--- config.mk ---
export PLATFORM = asap7
export DESIGN_NAME = des_apb_ctrl
export DESIGN_NICKNAME = d
export VERILOG_FILES = /design/src/rtl/des_apb_pkg.sv /design/src/rtl/des_key_seq.sv /design/src/rtl/des_apb_ctrl.sv
export SDC_FILE = /design/constraint.sdc
export NUM_CORES = 1
export LEC_CHECK = 0
export ABC_AREA = 1
export BUFFER_PORTS_ARGS = -buffer_cell BUFx2_ASAP7_75t_R
export CORE_MARGIN = 1
export CORE_UTILIZATION = 40
export CORNER = BC
export CTS_BUF_LIST = BUFx8_ASAP7_75t_R
export DETAILED_ROUTE_END_ITERATION = 10
export GPL_TIMING_DRIVEN = 0
export HOLD_SLACK_MARGIN = 5.0
export PLACE_DENSITY = 0.81
export REMOVE_ABC_BUFFERS = 1
export SLEW_MARGIN = 25
export SYNTH_ARGS = -nofsm -noshare
export SYNTH_HDL_FRONTEND = slang
export SYNTH_SLANG_ARGS = --single-unit
export TNS_END_PERCENT = 20
--- constraint.sdc ---
# times in ps, capacitances in fF
create_clock -name clk -period 170 [get_ports clk]
set_clock_uncertainty 5 [all_clocks]
set_input_delay 34 -clock clk [delete_from_list [all_inputs] [get_ports clk]]
set_output_delay 34 -clock clk [all_outputs]
set_load 5 [all_outputs]
--- src/rtl/des_apb_pkg.sv ---
`default_nettype none
// ============================================================================
// Module      : des_apb_pkg
// Description : Shared types and constants for the 3DES APB slave controller:
//               command codes, register addresses and status bit offsets.
// Revision    : 1.0 - initial release
// ============================================================================
package des_apb_pkg;

    // Command codes presented to the datapath alongside cmd_valid
    typedef enum logic [2:0] {
        CMD_NONE  = 3'd0,
        CMD_ENC   = 3'd1,
        CMD_DEC   = 3'd2,
        CMD_KEY   = 3'd3,
        CMD_RESET = 3'd5,
        CMD_READ  = 3'd6
    } cmd_e;

    // APB word addresses
    localparam logic [2:0] c_addr_enc    = 3'd0;
    localparam logic [2:0] c_addr_dec    = 3'd1;
    localparam logic [2:0] c_addr_key    = 3'd2;
    localparam logic [2:0] c_addr_rst    = 3'd3;
    localparam logic [2:0] c_addr_data   = 3'd4;
    localparam logic [2:0] c_addr_incnt  = 3'd5;
    localparam logic [2:0] c_addr_outcnt = 3'd6;
    localparam logic [2:0] c_addr_stat   = 3'd7;

    // Status flag positions, counted upward from the top of the key_idx field
    localparam int c_stat_active_ofs = 0;
    localparam int c_stat_abort_ofs  = 1;
    localparam int c_stat_err_ofs    = 2;

endpackage
`default_nettype wire

--- src/rtl/des_key_seq.sv ---
`default_nettype none
// ============================================================================
// Module      : des_key_seq
// Description : Key-load sequencer. Tracks which key word is next, whether a
//               sequence is in progress, and aborts a stalled sequence after
//               KEY_TIMEOUT idle cycles.
// Revision    : 1.0 - initial release
// ============================================================================
module des_key_seq
    import des_apb_pkg::*;
#(
    parameter int KEY_WORDS   = 6,
    parameter int KEY_TIMEOUT = 255,
    parameter int IDX_W       = $clog2(KEY_WORDS)
) (
    input  logic             clk,
    input  logic             rst,
    input  logic             key_wr,
    input  logic             abort,
    output logic [IDX_W-1:0] key_idx,
    output logic             key_active,
    output logic             timeout_abort
);

    localparam int                 c_tmo_w    = $clog2(KEY_TIMEOUT + 1);
    localparam logic [IDX_W-1:0]   c_idx_last = IDX_W'(KEY_WORDS - 1);
    localparam logic [c_tmo_w-1:0] c_tmo_last = c_tmo_w'(KEY_TIMEOUT - 1);

    logic [IDX_W-1:0]   r_idx;
    logic               r_active;
    logic [c_tmo_w-1:0] r_tmo;
    logic               w_timeout;

    // The last allowed idle cycle; a key write in the same cycle takes priority
    assign w_timeout = r_active && !key_wr && !abort && (r_tmo == c_tmo_last);

    // Index, active flag and idle counter; r_idx is the index of the next key word
    always_ff @(posedge clk) begin
        if (rst) begin
            r_idx    <= '0;
            r_active <= 1'b0;
            r_tmo    <= '0;
        end else if (abort || w_timeout) begin
            r_idx    <= '0;
            r_active <= 1'b0;
            r_tmo    <= '0;
        end else if (key_wr) begin
            r_tmo <= '0;
            if (r_idx == c_idx_last) begin
                r_idx    <= '0;
                r_active <= 1'b0;
            end else begin
                r_idx    <= r_idx + 1'b1;
                r_active <= 1'b1;
            end
        end else if (r_active) begin
            r_tmo <= r_tmo + 1'b1;
        end
    end

    assign key_idx       = r_idx;
    assign key_active    = r_active;
    assign timeout_abort = w_timeout;

endmodule
`default_nettype wire

--- src/rtl/des_apb_ctrl.sv ---
`default_nettype none
// ============================================================================
// Module      : des_apb_ctrl
// Description : APB3 slave front end of the 3DES accelerator. Decodes bus
//               transfers into one-cycle datapath commands, pops the output
//               FIFO with one wait state, and keeps a sticky status register.
// Revision    : 1.0 - initial release
// ============================================================================
module des_apb_ctrl
    import des_apb_pkg::*;
#(
    parameter int DATA_W      = 32,
    parameter int IN_DEPTH    = 24,
    parameter int OUT_DEPTH   = 24,
    parameter int KEY_WORDS   = 6,
    parameter int KEY_TIMEOUT = 255,
    parameter int CNT_W       = $clog2(IN_DEPTH + 1)
) (
    input  logic                         clk,
    input  logic                         rst,
    input  logic                         PSEL,
    input  logic                         PENABLE,
    input  logic                         PWRITE,
    input  logic [2:0]                   PADDR,
    input  logic [DATA_W-1:0]            PWDATA,
    output logic [DATA_W-1:0]            PRDATA,
    output logic                         PREADY,
    output logic                         PSLVERR,
    input  logic [CNT_W-1:0]             in_cnt,
    input  logic [CNT_W-1:0]             out_cnt,
    input  logic [DATA_W-1:0]            out_data,
    output cmd_e                         cmd,
    output logic                         cmd_valid,
    output logic [$clog2(KEY_WORDS)-1:0] key_idx,
    output logic [DATA_W-1:0]            wr_data,
    output logic                         out_pop
);

    localparam int c_ki_w = $clog2(KEY_WORDS);

    localparam logic [1:0] c_st_idle    = 2'd0;
    localparam logic [1:0] c_st_access  = 2'd1;
    localparam logic [1:0] c_st_rd_wait = 2'd2;

    logic [1:0]        r_state;
    logic [1:0]        w_state_nxt;
    logic              r_err;
    logic              r_key_abort;
    logic              w_key_wr;
    logic              w_key_clr;
    logic              w_err_set;
    logic              w_stat_wr;
    logic              w_timeout_abort;
    logic              w_key_active;
    logic [c_ki_w-1:0] w_key_idx;
    logic              w_in_full;
    logic [DATA_W-1:0] w_status;

    des_key_seq #(
        .KEY_WORDS   (KEY_WORDS),
        .KEY_TIMEOUT (KEY_TIMEOUT),
        .IDX_W       (c_ki_w)
    ) u_key_seq (
        .clk           (clk),
        .rst           (rst),
        .key_wr        (w_key_wr),
        .abort         (w_key_clr),
        .key_idx       (w_key_idx),
        .key_active    (w_key_active),
        .timeout_abort (w_timeout_abort)
    );

    assign key_idx   = w_key_idx;
    assign w_in_full = (in_cnt == CNT_W'(IN_DEPTH));

    // Status word: key_idx in the LSBs with the flags stacked directly above it
    always_comb begin
        w_status                               = '0;
        w_status[c_ki_w-1:0]                   = w_key_idx;
        w_status[c_ki_w + c_stat_active_ofs]   = w_key_active;
        w_status[c_ki_w + c_stat_abort_ofs]    = r_key_abort;
        w_status[c_ki_w + c_stat_err_ofs]      = r_err;
    end

    // Bus state register
    always_ff @(posedge clk) begin
        if (rst) begin
            r_state <= c_st_idle;
        end else begin
            r_state <= w_state_nxt;
        end
    end

    // Transfer decode; everything is held low while rst is asserted so a
    // transfer in flight is dropped without a completion
    always_comb begin
        w_state_nxt = r_state;
        PREADY      = 1'b0;
        PRDATA      = '0;
        cmd         = CMD_NONE;
        cmd_valid   = 1'b0;
        out_pop     = 1'b0;
        w_key_wr    = 1'b0;
        w_key_clr   = 1'b0;
        w_err_set   = 1'b0;
        w_stat_wr   = 1'b0;
        if (!rst) begin
            case (r_state)
                c_st_idle: begin
                    if (PSEL && !PENABLE) w_state_nxt = c_st_access;
                end
                c_st_access: begin
                    if (!PSEL) begin
                        w_state_nxt = c_st_idle;
                    end else if (PENABLE) begin
                        w_state_nxt = c_st_idle;
                        PREADY      = 1'b1;
                        if (PWRITE) begin
                            case (PADDR)
                                c_addr_enc, c_addr_dec: begin
                                    if (w_in_full || w_key_active) begin
                                        w_err_set = 1'b1;
                                    end else begin
                                        cmd_valid = 1'b1;
                                        cmd       = (PADDR == c_addr_enc) ? CMD_ENC : CMD_DEC;
                                    end
                                end
                                c_addr_key: begin
                                    cmd_valid = 1'b1;
                                    cmd       = CMD_KEY;
                                    w_key_wr  = 1'b1;
                                end
                                c_addr_rst: begin
                                    cmd_valid = 1'b1;
                                    cmd       = CMD_RESET;
                                    w_key_clr = 1'b1;
                                end
                                c_addr_stat: w_stat_wr = 1'b1;
                                default:     w_err_set = 1'b1;
                            endcase
                        end else begin
                            case (PADDR)
                                c_addr_data: begin
                                    if (out_cnt == '0) begin
                                        w_err_set = 1'b1;
                                    end else begin
                                        // Head word arrives one cycle after the pop
                                        PREADY      = 1'b0;
                                        out_pop     = 1'b1;
                                        cmd         = CMD_READ;
                                        w_state_nxt = c_st_rd_wait;
                                    end
                                end
                                c_addr_incnt:  PRDATA = DATA_W'(in_cnt);
                                c_addr_outcnt: PRDATA = DATA_W'(out_cnt);
                                c_addr_stat:   PRDATA = w_status;
                                default:       w_err_set = 1'b1;
                            endcase
                        end
                    end
                end
                c_st_rd_wait: begin
                    PREADY      = 1'b1;
                    PRDATA      = out_data;
                    w_state_nxt = c_st_idle;
                end
                default: w_state_nxt = c_st_idle;
            endcase
        end
        PSLVERR = w_err_set;
        wr_data = cmd_valid ? PWDATA : '0;
    end

    // Sticky flags; a new event outranks a simultaneous write-1-to-clear
    always_ff @(posedge clk) begin
        if (rst) begin
            r_err       <= 1'b0;
            r_key_abort <= 1'b0;
        end else begin
            if (w_err_set) begin
                r_err <= 1'b1;
            end else if (w_stat_wr && PWDATA[c_ki_w + c_stat_err_ofs]) begin
                r_err <= 1'b0;
            end
            if (w_timeout_abort) begin
                r_key_abort <= 1'b1;
            end else if (w_stat_wr && PWDATA[c_ki_w + c_stat_abort_ofs]) begin
                r_key_abort <= 1'b0;
            end
        end
    end

    // An output occupancy above capacity means the FIFO bookkeeping is corrupt
    always_ff @(posedge clk) begin
        if (!rst) begin
            assert (int'(out_cnt) <= OUT_DEPTH);
        end
    end

endmodule
`default_nettype wire

==> results of run 1 <==
what timing repair did:
action                                  4_1_cts  5_1_grt
pin swaps                                    12       11
gates cloned                                  2        0
endpoints found under the setup margin       79       85
setup buffers                                 5        1
gates resized for setup                      71        7
hold buffers                                  0        0
report_power, final:
part           internal, mW  switching [mW]
Combinational        0.0452          0.0449
Clock                 0.106          0.0477
Sequential            0.143        0.000448
kinds of logic after synthesis:
logic type	Yosys count	synth area share, %
buffers and inverters	44	9.50
XOR/XNOR	4	2.38
flip-flops	16	17.3
AND/OR/NAND/NOR	150	55.0
AO/OA/AOI/OAI	36	15.9
stage by stage:
| stage | cell area, µm² | hold WS, ps | worst slack (ps) | utilization [%] |
|---|---|---|---|---|
| floorplan | 25.9 | 23.7 | -42.6 | - |
| global placement | 38.9 | 38.2 | -75.5 | 58.9 |
| detailed placement | 38.9 | 38.7 | -77.4 | 58.9 |
| CTS | 41.7 | 11.0 | -62.9 | 63.1 |
| global route | 42.0 | 10.9 | -70.3 | 63.6 |
| finish | 42.0 | 10.9 | -64.8 | 63.6 |
worst register-to-register path, stage by stage (launching register included):
cell,delay (ps)
DFFHQNx1,46
INVx2,9
NOR2x1,12
NAND2x2,10
NOR2x2,10
BUFx3,14
BUFx6f,11
AOI21x1,16
NAND3x2,33
NOR2x1,15
per-layer routing:
layer / track usage, % / part of all wire (%)
M2: 19.2 / 33
M3: 18.1 / 41
M4: 4.13 / 18
M5: 2.63 / 7.4
M6: 0 / 0
M7: 0 / 0
layout make-up:
| type | instances | area, µm² |
|---|---|---|
| inverters | 32 | 1.57 |
| clock buffers | 4 | 0.700 |
| repair inverters | 2 | 0.175 |
| repair buffers | 161 | 13.1 |
| well taps | 60 | 1.75 |
| multi-input cells | 190 | 20.0 |
| flip-flops and latches | 16 | 4.68 |
| fillers | 357 | 24.0 |
state kept, by name (all words and copies together) (netlist names):
name / count
r_key_abort: 1
u_key_seq.key_idx: 3
u_key_seq.r_tmo: 8
r_state: 2
u_key_seq.key_active: 1
r_err: 1
worst max-delay path by stage:
stage                        to  slack [ps]  depth (start not counted)
floorplan                cmd[1]         -43                          7
global placement    wr_data[31]         -76                          8
detailed placement  wr_data[31]         -77                          8
CTS                 wr_data[20]         -63                          9
global route        wr_data[29]         -70                          9
finish              wr_data[29]         -65                          9
cell usage in the layout, fill, tap and decap left out, drive strengths merged:
cell	n
BUF	165
AND2	58
NOR2	35
INV	34
NAND2	22
DFFHQN	16
AND3	15
OAI21	12
NOR3	8
OA21	8
NAND3	7
AOI211	6
AO21	5
AOI21	4
XOR2	3
OR2	3
AO32	1
XNOR2	1
OR3	1
AND4	1
==> results.py, run 1 <==
metrics = {
    "critical_path": {
        "startpoint": "r_state[1]",
        "r2r_start": "r_state[1]",
        "max_stage_delay_ps": 44,
        "end_kind": "output port",
        "crit_family": "buffers and inverters",
        "critical_path.max_fanout": 16,
        "r2r_setup_slack_ps": -14,
        "critPathRequiredTime_ps": 131,
        "path_cells": "INVx2 -> NOR2x1 -> NAND2x2 -> NOR2x2 -> OAI21x1 -> BUFx6f -> INVx8 -> AND2x2 -> BUFx4f",
        "critical_path_class": "reg -> out",
        "critical_path_arrival_ps": 196,
        "startpoint_type": "flip-flop",
        "critical_path_buf_inv_count": 4,
        "r2r-end": "u_key_seq.r_tmo[1]",
        "rr_worst_depth": 9,
        "cp_slowest_cell": "DFFHQNx1",
    },
    "finish": {
        "antennaDiodeCount": 0,
        "syn_to_final_growth_pct": 55.6,
        "fin_cells": 465,
        "drive_gt1_share_pct": 63.5,
        "nNetsFinal": 488,
    },
    "route": {
        "drt_iter0_drc": 35,
        "wl_m4_um": 146,
        "wl_m2_um": 266,
        "vias_per_cell": 5.56,
        "drt_first_pass_iters": 4,
        "vias": 2587,
        "wire_per_inst_um": 1.74,
        "ant_nets": 0,
        "wirelength_um": 809,
        "drc": 0,
        "wl_m3_um": 335,
    },
    "synth": {
        "ys_seq_area_share_pct": 17.3,
        "synth_commonest_cells": "58 x AND2x2, 32 x NOR2x1, 30 x INVx1",
        "async_flop_share_pct": 0,
        "synth_ff_type": "DFFHQNx1",
        "synth_top_area_cell": "AND2x2",
        "yosys-top-cells-area": "AND2x2 19%, DFFHQNx1 17%, NOR2x1 10%",
        "syn_inst": 250,
        "synth_top_area_share_pct": 18.8,
        "ys_types": 27,
        "avgSynthCellArea_um2": 0.108,
        "yosysMostFrequentCell": "AND2x2",
        "yosysWarningCount": 1,
        "synth_area_um2": 27.0,
        "ys_seq_elements": 16,
    },
    "placed_design": {
        "place_inst": 453,
        "port_buffers": 155,
        "gp_congestion": 0.528,
        "hpwl_um": 677,
    },
    "status": {
        "violations": "setup timing",
        "status": "finished with violations",
    },
    "sta": {
        "rsz0062_at_grt": "true",
        "finalCritPeriodShare_pct": 138,
        "fin_crit_ps": 235,
        "clock.fmax_ghz": 4.26,
        "finalSetupViolations": 84,
        "fin_setup_tns_ps": -4354,
        "relSlewSlack_pct": 72.9,
        "tightest_slew_ps": 86.6,
        "layout_setup_ws_ps": -64.8,
        "finalHoldViolations": 0,
        "finalMaxSlewViolations": 0,
    },
    "clock_tree": {
        "cts_max_level": 1,
        "clock_tree.buffer_depth": 2,
        "clock_latency_ps": 33,
        "root_buffer": "BUFx8",
        "clk_pin_slew_ps": 10,
        "tritoncts": "done",
        "cts_buffers": 3,
        "cts_sinks": 16,
    },
    "floorplan": {
        "rows": 30,
        "chipWidth_um": 10.2,
        "initial_core_util_pct": 40.9,
        "coreArea_um2": 66.0,
        "die-area_um2": 104,
        "die_h_um": 10.2,
        "pin_count": 156,
    },
    "global_routing": {
        "grt_max_degree": 34,
        "grt_pass1_vias": 2484,
        "grt_usage_pct": 9.05,
        "overflow": 0,
        "grt_first_pass_wirelength_um": 1200,
    },
    "flow_run": {
        "cap_violations": 0,
    },
    "min_path": {
        "hp-class": "in -> reg",
        "holdPathStages": 2,
        "hp-start": "rst",
        "hold_end": "r_err",
    },
    "power": {
        "p_leak_nw": 30.4,
        "power_density_mw_per_mm2": 9220,
        "ir_drop_v": 0.00367,
        "finalPower_mw": 0.387,
    },
}
(Power assumes the default switching activity.)
==> run 2: changes to the inputs <==
--- a/config.mk
+++ b/config.mk
@@ -14,6 +14,7 @@
 export DETAILED_ROUTE_END_ITERATION = 10
 export GPL_TIMING_DRIVEN = 0
 export HOLD_SLACK_MARGIN = 5.0
+export MAX_ROUTING_LAYER = M5
 export PLACE_DENSITY = 0.81
 export REMOVE_ABC_BUFFERS = 1
 export SLEW_MARGIN = 25
==> results.py, run 2 (synthesized netlist as in run 1, its figures left out) <==
metrics = {
    "finish": {
        "utilization_pct": 63.6,
        "largest_reg_flops": 8,
        "drive_gt1_share_pct": 63.5,
        "antennaDiodeCount": 0,
        "final_cell_mix": "119 x BUFx2, 57 x AND2x2, 31 x NOR2x1",
        "fillers": 357,
        "stdcell_area_um2": 42.0,
        "syn_to_final_growth_pct": 55.6,
        "final_common_cell": "BUFx2",
        "max_flop_register": "u_key_seq.r_tmo",
        "nNetsFinal": 488,
    },
    "route": {
        "vias": 2568,
        "wl_m3_um": 331,
        "drt_iter0_drc": 29,
        "vias_per_cell": 5.52,
        "drt_first_pass_iters": 3,
        "wl_m4_um": 148,
        "ant_nets": 0,
        "drc": 0,
        "wire_per_inst_um": 1.73,
        "wirelength_um": 805,
        "wl_m2_um": 262,
    },
    "status": {
        "status": "finished with violations",
        "violations": "setup timing",
    },
    "floorplan": {
        "die-area_um2": 104,
        "chipWidth_um": 10.2,
        "initial_core_util_pct": 40.9,
        "die_h_um": 10.2,
        "pin_count": 156,
        "coreArea_um2": 66.0,
        "rows": 30,
    },
    "min_path": {
        "hp-class": "in -> reg",
        "holdPathStages": 2,
    },
    "clock_tree": {
        "cts_max_level": 1,
        "cts_buffers": 3,
        "cts_sinks": 16,
        "root_buffer": "BUFx8",
        "clk_pin_slew_ps": 10,
        "clock_latency_ps": 33,
        "hold_buffers": 0,
        "clock_tree.buffer_depth": 2,
        "tritoncts": "done",
    },
    "global_routing": {
        "overflow": 0,
        "grt_usage_pct": 11.8,
        "grt_pass1_vias": 2480,
        "grt_max_degree": 34,
        "grt_first_pass_wirelength_um": 1210,
    },
    "placed_design": {
        "gp_congestion": 0.591,
        "placed_area_um2": 38.9,
        "port_buffers": 155,
        "hpwl_um": 677,
    },
    "power": {
        "p_sw_mw": 0.0929,
        "pwr-share-clk_pct": 39.7,
        "internal_power_mw": 0.294,
        "p_seq_share_pct": 37.1,
        "ir_drop_v": 0.00367,
        "finalPower_mw": 0.387,
        "combPwrFrac_pct": 23.3,
        "sw_frac_of_total_pct": 24.0,
        "p_leak_nw": 30.4,
        "power_density_mw_per_mm2": 9210,
    },
    "critical_path": {
        "rr_worst_depth": 9,
        "critical_path.max_fanout": 16,
        "critPathRequiredTime_ps": 131,
        "startpoint_type": "flip-flop",
        "critical_path_arrival_ps": 196,
        "critical_path_class": "reg -> out",
        "end_kind": "output port",
    },
    "sta": {
        "finalHoldViolations": 0,
        "tightest_slew_ps": 86.3,
        "clock.fmax_ghz": 4.26,
        "layout_setup_ws_ps": -64.6,
        "rsz0062_at_grt": "true",
        "finalCritPeriodShare_pct": 138,
        "relSlewSlack_pct": 73.0,
        "finalMaxSlewViolations": 0,
        "fin_crit_ps": 235,
        "finalSetupViolations": 84,
    },
    "flow_run": {
        "cap_violations": 0,
    },
}
[run 2: area by class of cell]
type	count	area [µm²]	area share (%)
clock buffer	4	0.700	1.67
inverter	32	1.57	3.75
multi-input combinational	190	20.0	47.6
sequential	16	4.68	11.1
tap	60	1.75	4.17
timing repair buffer	161	13.1	31.3
timing repair inverter	2	0.175	0.417
[run 2: critical path, cell delays in order, from the launching register on]
cell      delay, ps
DFFHQNx1         44
INVx2            10
NOR2x1           12
NAND2x2          13
NOR2x2           10
OAI21x1           8
BUFx6f           18
INVx8             9
AND2x2           18
BUFx4f           15
[run 2: what timing repair did]
action                                  CTS  global route
endpoints found under the setup margin   79            85
resized for setup                        71             7
setup buffers                             5             1
cloned                                    2             0
pin swaps                                12            11
endpoints found under the hold margin     0             0
[run 2: per-layer routing]
| metal | vias to the layer above | GRT usage, % | part of all wire [%] |
|---|---|---|---|
| M7 | - | - | 0 |
| M6 | 0 | - | 0 |
| M4 | 70 | 4.17 | 18 |
| M5 | 0 | 2.75 | 7.7 |
| M2 | 1205 | 19.2 | 33 |
| M3 | 203 | 18.0 | 41 |
| M1 | 1090 | - | - |
[run 2: final timing paths]
check / start / end / slack [ps]
min: rst / r_err / 11
min reg2reg: r_err / r_err / 39
max reg2reg: r_state[1] / u_key_seq.r_tmo[1] / -14
max: r_state[1] / wr_data[29] / -65
[run 2: power by group through the flow]
stage	Sequential (mW)	Combinational (mW)	Clock [mW]
2_1_floorplan	0.147	0.0349	0
3_3_place_gp	0.147	0.0866	0
3_5_place_dp	0.148	0.0874	0
4_1_cts	0.143	0.0894	0.155
5_1_grt	0.143	0.0936	0.158
6_report	0.143	0.0900	0.154
[run 2: through the flow]
stage               instances  hold slack (ps)  worst slack (ps)  setup TNS [ps]
CTS                       464             10.9             -63.0           -4160
detailed placement        453             38.7             -77.5           -5229
global placement          453             38.2             -75.7           -5099
finish                    465             10.9             -64.6           -4341
global route              465             10.9             -70.3           -4815
floorplan                 238             23.7             -42.6           -2064
==> run 3: changes to the inputs <==
--- a/config.mk
+++ b/config.mk
@@ -7,15 +7,15 @@
 export LEC_CHECK = 0
 export ABC_AREA = 1
 export BUFFER_PORTS_ARGS = -buffer_cell BUFx2_ASAP7_75t_R
-export CORE_MARGIN = 1
-export CORE_UTILIZATION = 40
+export CORE_MARGIN = 1.5
+export CORE_UTILIZATION = 47
 export CORNER = BC
 export CTS_BUF_LIST = BUFx8_ASAP7_75t_R
 export DETAILED_ROUTE_END_ITERATION = 10
 export GPL_TIMING_DRIVEN = 0
 export HOLD_SLACK_MARGIN = 5.0
 export MAX_ROUTING_LAYER = M5
-export PLACE_DENSITY = 0.81
+export PLACE_DENSITY = 0.89
 export REMOVE_ABC_BUFFERS = 1
 export SLEW_MARGIN = 25
 export SYNTH_ARGS = -nofsm -noshare
==> constraint.sdc (replaced) <==
# times in ps, capacitances in fF
create_clock -name clk -period 280 [get_ports clk]
set_clock_uncertainty 5 [all_clocks]
set_input_delay 56 -clock clk [delete_from_list [all_inputs] [get_ports clk]]
set_output_delay 56 -clock clk [all_outputs]
set_load 5 [all_outputs]
==> results.py, run 3 (synthesized netlist as in run 1, its figures left out) <==
metrics = {
    "status": {
        "status": "finished clean",
    },
    "sta": {
        "fin_crit_ps": 272,
        "rsz0062_at_grt": "false",
        "layout_setup_ws_ps": 7.65,
        "finalMaxSlewViolations": 0,
        "clock.fmax_ghz": 3.67,
        "tightest_slew_ps": 90.8,
        "relSlewSlack_pct": 71.6,
        "finalHoldViolations": 0,
        "finalSetupViolations": 0,
        "finalCritPeriodShare_pct": 97.3,
    },
    "global_routing": {
        "overflow": 0,
        "grt_first_pass_wirelength_um": 1320,
        "grt_usage_pct": 12.0,
        "grt_pass1_vias": 2472,
        "grt_max_degree": 34,
    },
    "finish": {
        "largest_reg_flops": 8,
        "final_cell_mix": "155 x BUFx2, 58 x AND2x2, 32 x NOR2x1",
        "nNetsFinal": 485,
        "fillers": 309,
        "max_flop_register": "u_key_seq.r_tmo",
        "antennaDiodeCount": 0,
        "multiInputGateArea_um2": 19.8,
        "seq_area_um2": 4.67,
        "final_common_cell": "BUFx2",
        "drive_gt1_share_pct": 62.1,
        "utilization_pct": 72.1,
        "syn_to_final_growth_pct": 47.2,
    },
    "clock_tree": {
        "cts_max_level": 1,
        "cts_buffers": 3,
        "tritoncts": "done",
        "root_buffer": "BUFx8",
        "clock_tree.buffer_depth": 2,
        "cts_sinks": 16,
        "hold_buffers": 0,
        "clk_pin_slew_ps": 10,
        "clock_latency_ps": 33,
    },
    "floorplan": {
        "die_h_um": 10.6,
        "chipWidth_um": 10.6,
        "rows": 27,
        "pin_count": 156,
        "coreArea_um2": 55.1,
        "initial_core_util_pct": 49.0,
        "die-area_um2": 112,
    },
    "route": {
        "ant_nets": 0,
        "wire_per_inst_um": 1.93,
        "drc": 0,
        "drt_first_pass_iters": 2,
        "vias": 2645,
        "drt_iter0_drc": 51,
        "vias_per_cell": 5.81,
        "wirelength_um": 878,
    },
    "critical_path": {
        "critical_path_class": "reg -> out",
        "max_stage_delay_ps": 51,
        "critical_path_buf_inv_count": 3,
        "critical_path_arrival_ps": 211,
        "path_cells": "INVx2 -> AOI21x1 -> OAI21x1 -> INVx3 -> AND2x2 -> BUFx2",
        "r2r_setup_slack_ps": 112,
        "critPathRequiredTime_ps": 219,
        "end_kind": "output port",
        "cp_slowest_cell": "DFFHQNx1",
        "critical_path.max_fanout": 16,
        "r2r_start": "r_state[1]",
        "rr_worst_depth": 7,
        "r2r-end": "u_key_seq.r_tmo[1]",
        "startpoint_type": "flip-flop",
        "crit_family": "buffers and inverters",
    },
    "min_path": {
        "hp-class": "in -> reg",
        "hp-start": "rst",
        "holdPathStages": 2,
        "hold_end": "r_err",
    },
    "placed_design": {
        "hpwl_um": 784,
        "gp_congestion": 0.575,
        "place_worst_setup_slack_ps": -11.5,
        "port_buffers": 155,
    },
    "power": {
        "power_density_mw_per_mm2": 5440,
        "ir_drop_v": 0.00168,
        "finalPower_mw": 0.216,
        "p_leak_nw": 27.2,
    },
    "flow_run": {
        "cap_violations": 0,
    },
}
## run 3: cell count changes in the layout (fill, tap and decap cells not counted), moves of 2 or more
cell | previous run | this run
BUFx6f | 3 | 0
INVx1 | 26 | 28
BUFx2 | 119 | 155
INVx2 | 5 | 3
BUFx4f | 21 | 0
BUFx3 | 18 | 4
## run 3: stage by stage
step                hold WS [ps]  setup TNS, ps  std cells  area, µm²
floorplan                   36.8              0        238       25.9
global placement            38.1           -289        447       38.8
detailed placement          38.8           -480        447       38.8
CTS                         33.0           -175        450       39.3
global route                32.8              0        455       39.8
finish                      33.1              0        455       39.8
## run 3: worst max path at each step
stage / cells after the start / slack (ps) / endpoint / start
final: 6 / 8 / wr_data[2] / u_key_seq.key_active
after floorplan: 7 / 37 / cmd[1] / PWRITE
after global placement: 8 / -9 / wr_data[16] / PADDR[2]
after CTS: 8 / -7 / wr_data[7] / r_state[1]
after global routing: 6 / 2 / wr_data[7] / u_key_seq.key_active
after detailed placement: 8 / -12 / wr_data[7] / PADDR[2]
## run 3: where the power goes
group	internal (mW)	switching [mW]
combinational	0.0268	0.0268
clock	0.0485	0.0270
sequential	0.0869	0.000266
## run 3: what timing repair did
| item | 4_1_cts | 5_1_grt |
|---|---|---|
| gates resized for setup | 4 | 1 |
| setup buffers | 0 | 4 |
| setup endpoints to repair | 64 | 32 |
| cloned | 0 | 1 |
| pin swaps | 0 | 1 |
## run 3: cell type report
type,instances,area share [%]
timing repair inverter,1,0.183
timing repair buffer,159,29.3
inverter,32,3.74
tap,54,3.96
multi-input combinational,190,49.8
sequential,16,11.7
clock buffer,3,1.32
## run 3: worst register-to-register path, stage delays in order, from the launching register on
cell	delay [ps]
DFFHQNx1	44
INVx2	11
NOR2x1	11
NAND2x2	15
NOR2x2	12
AOI21x1	23
NAND3x2	23
NOR2x1	13
## run 3: layer usage
layer  up-vias  global-route usage, %  routed length, µm  part of all wire [%]
M1        1083                      -                  -                     -
M2        1268                   19.7                322                    37
M3         227                   16.8                347                    40
M4          67                   5.08                136                    15
M5           0                   3.94                 72                   8.2
M6           0                      -                  0                     0
M7           -                      -                  0                     0
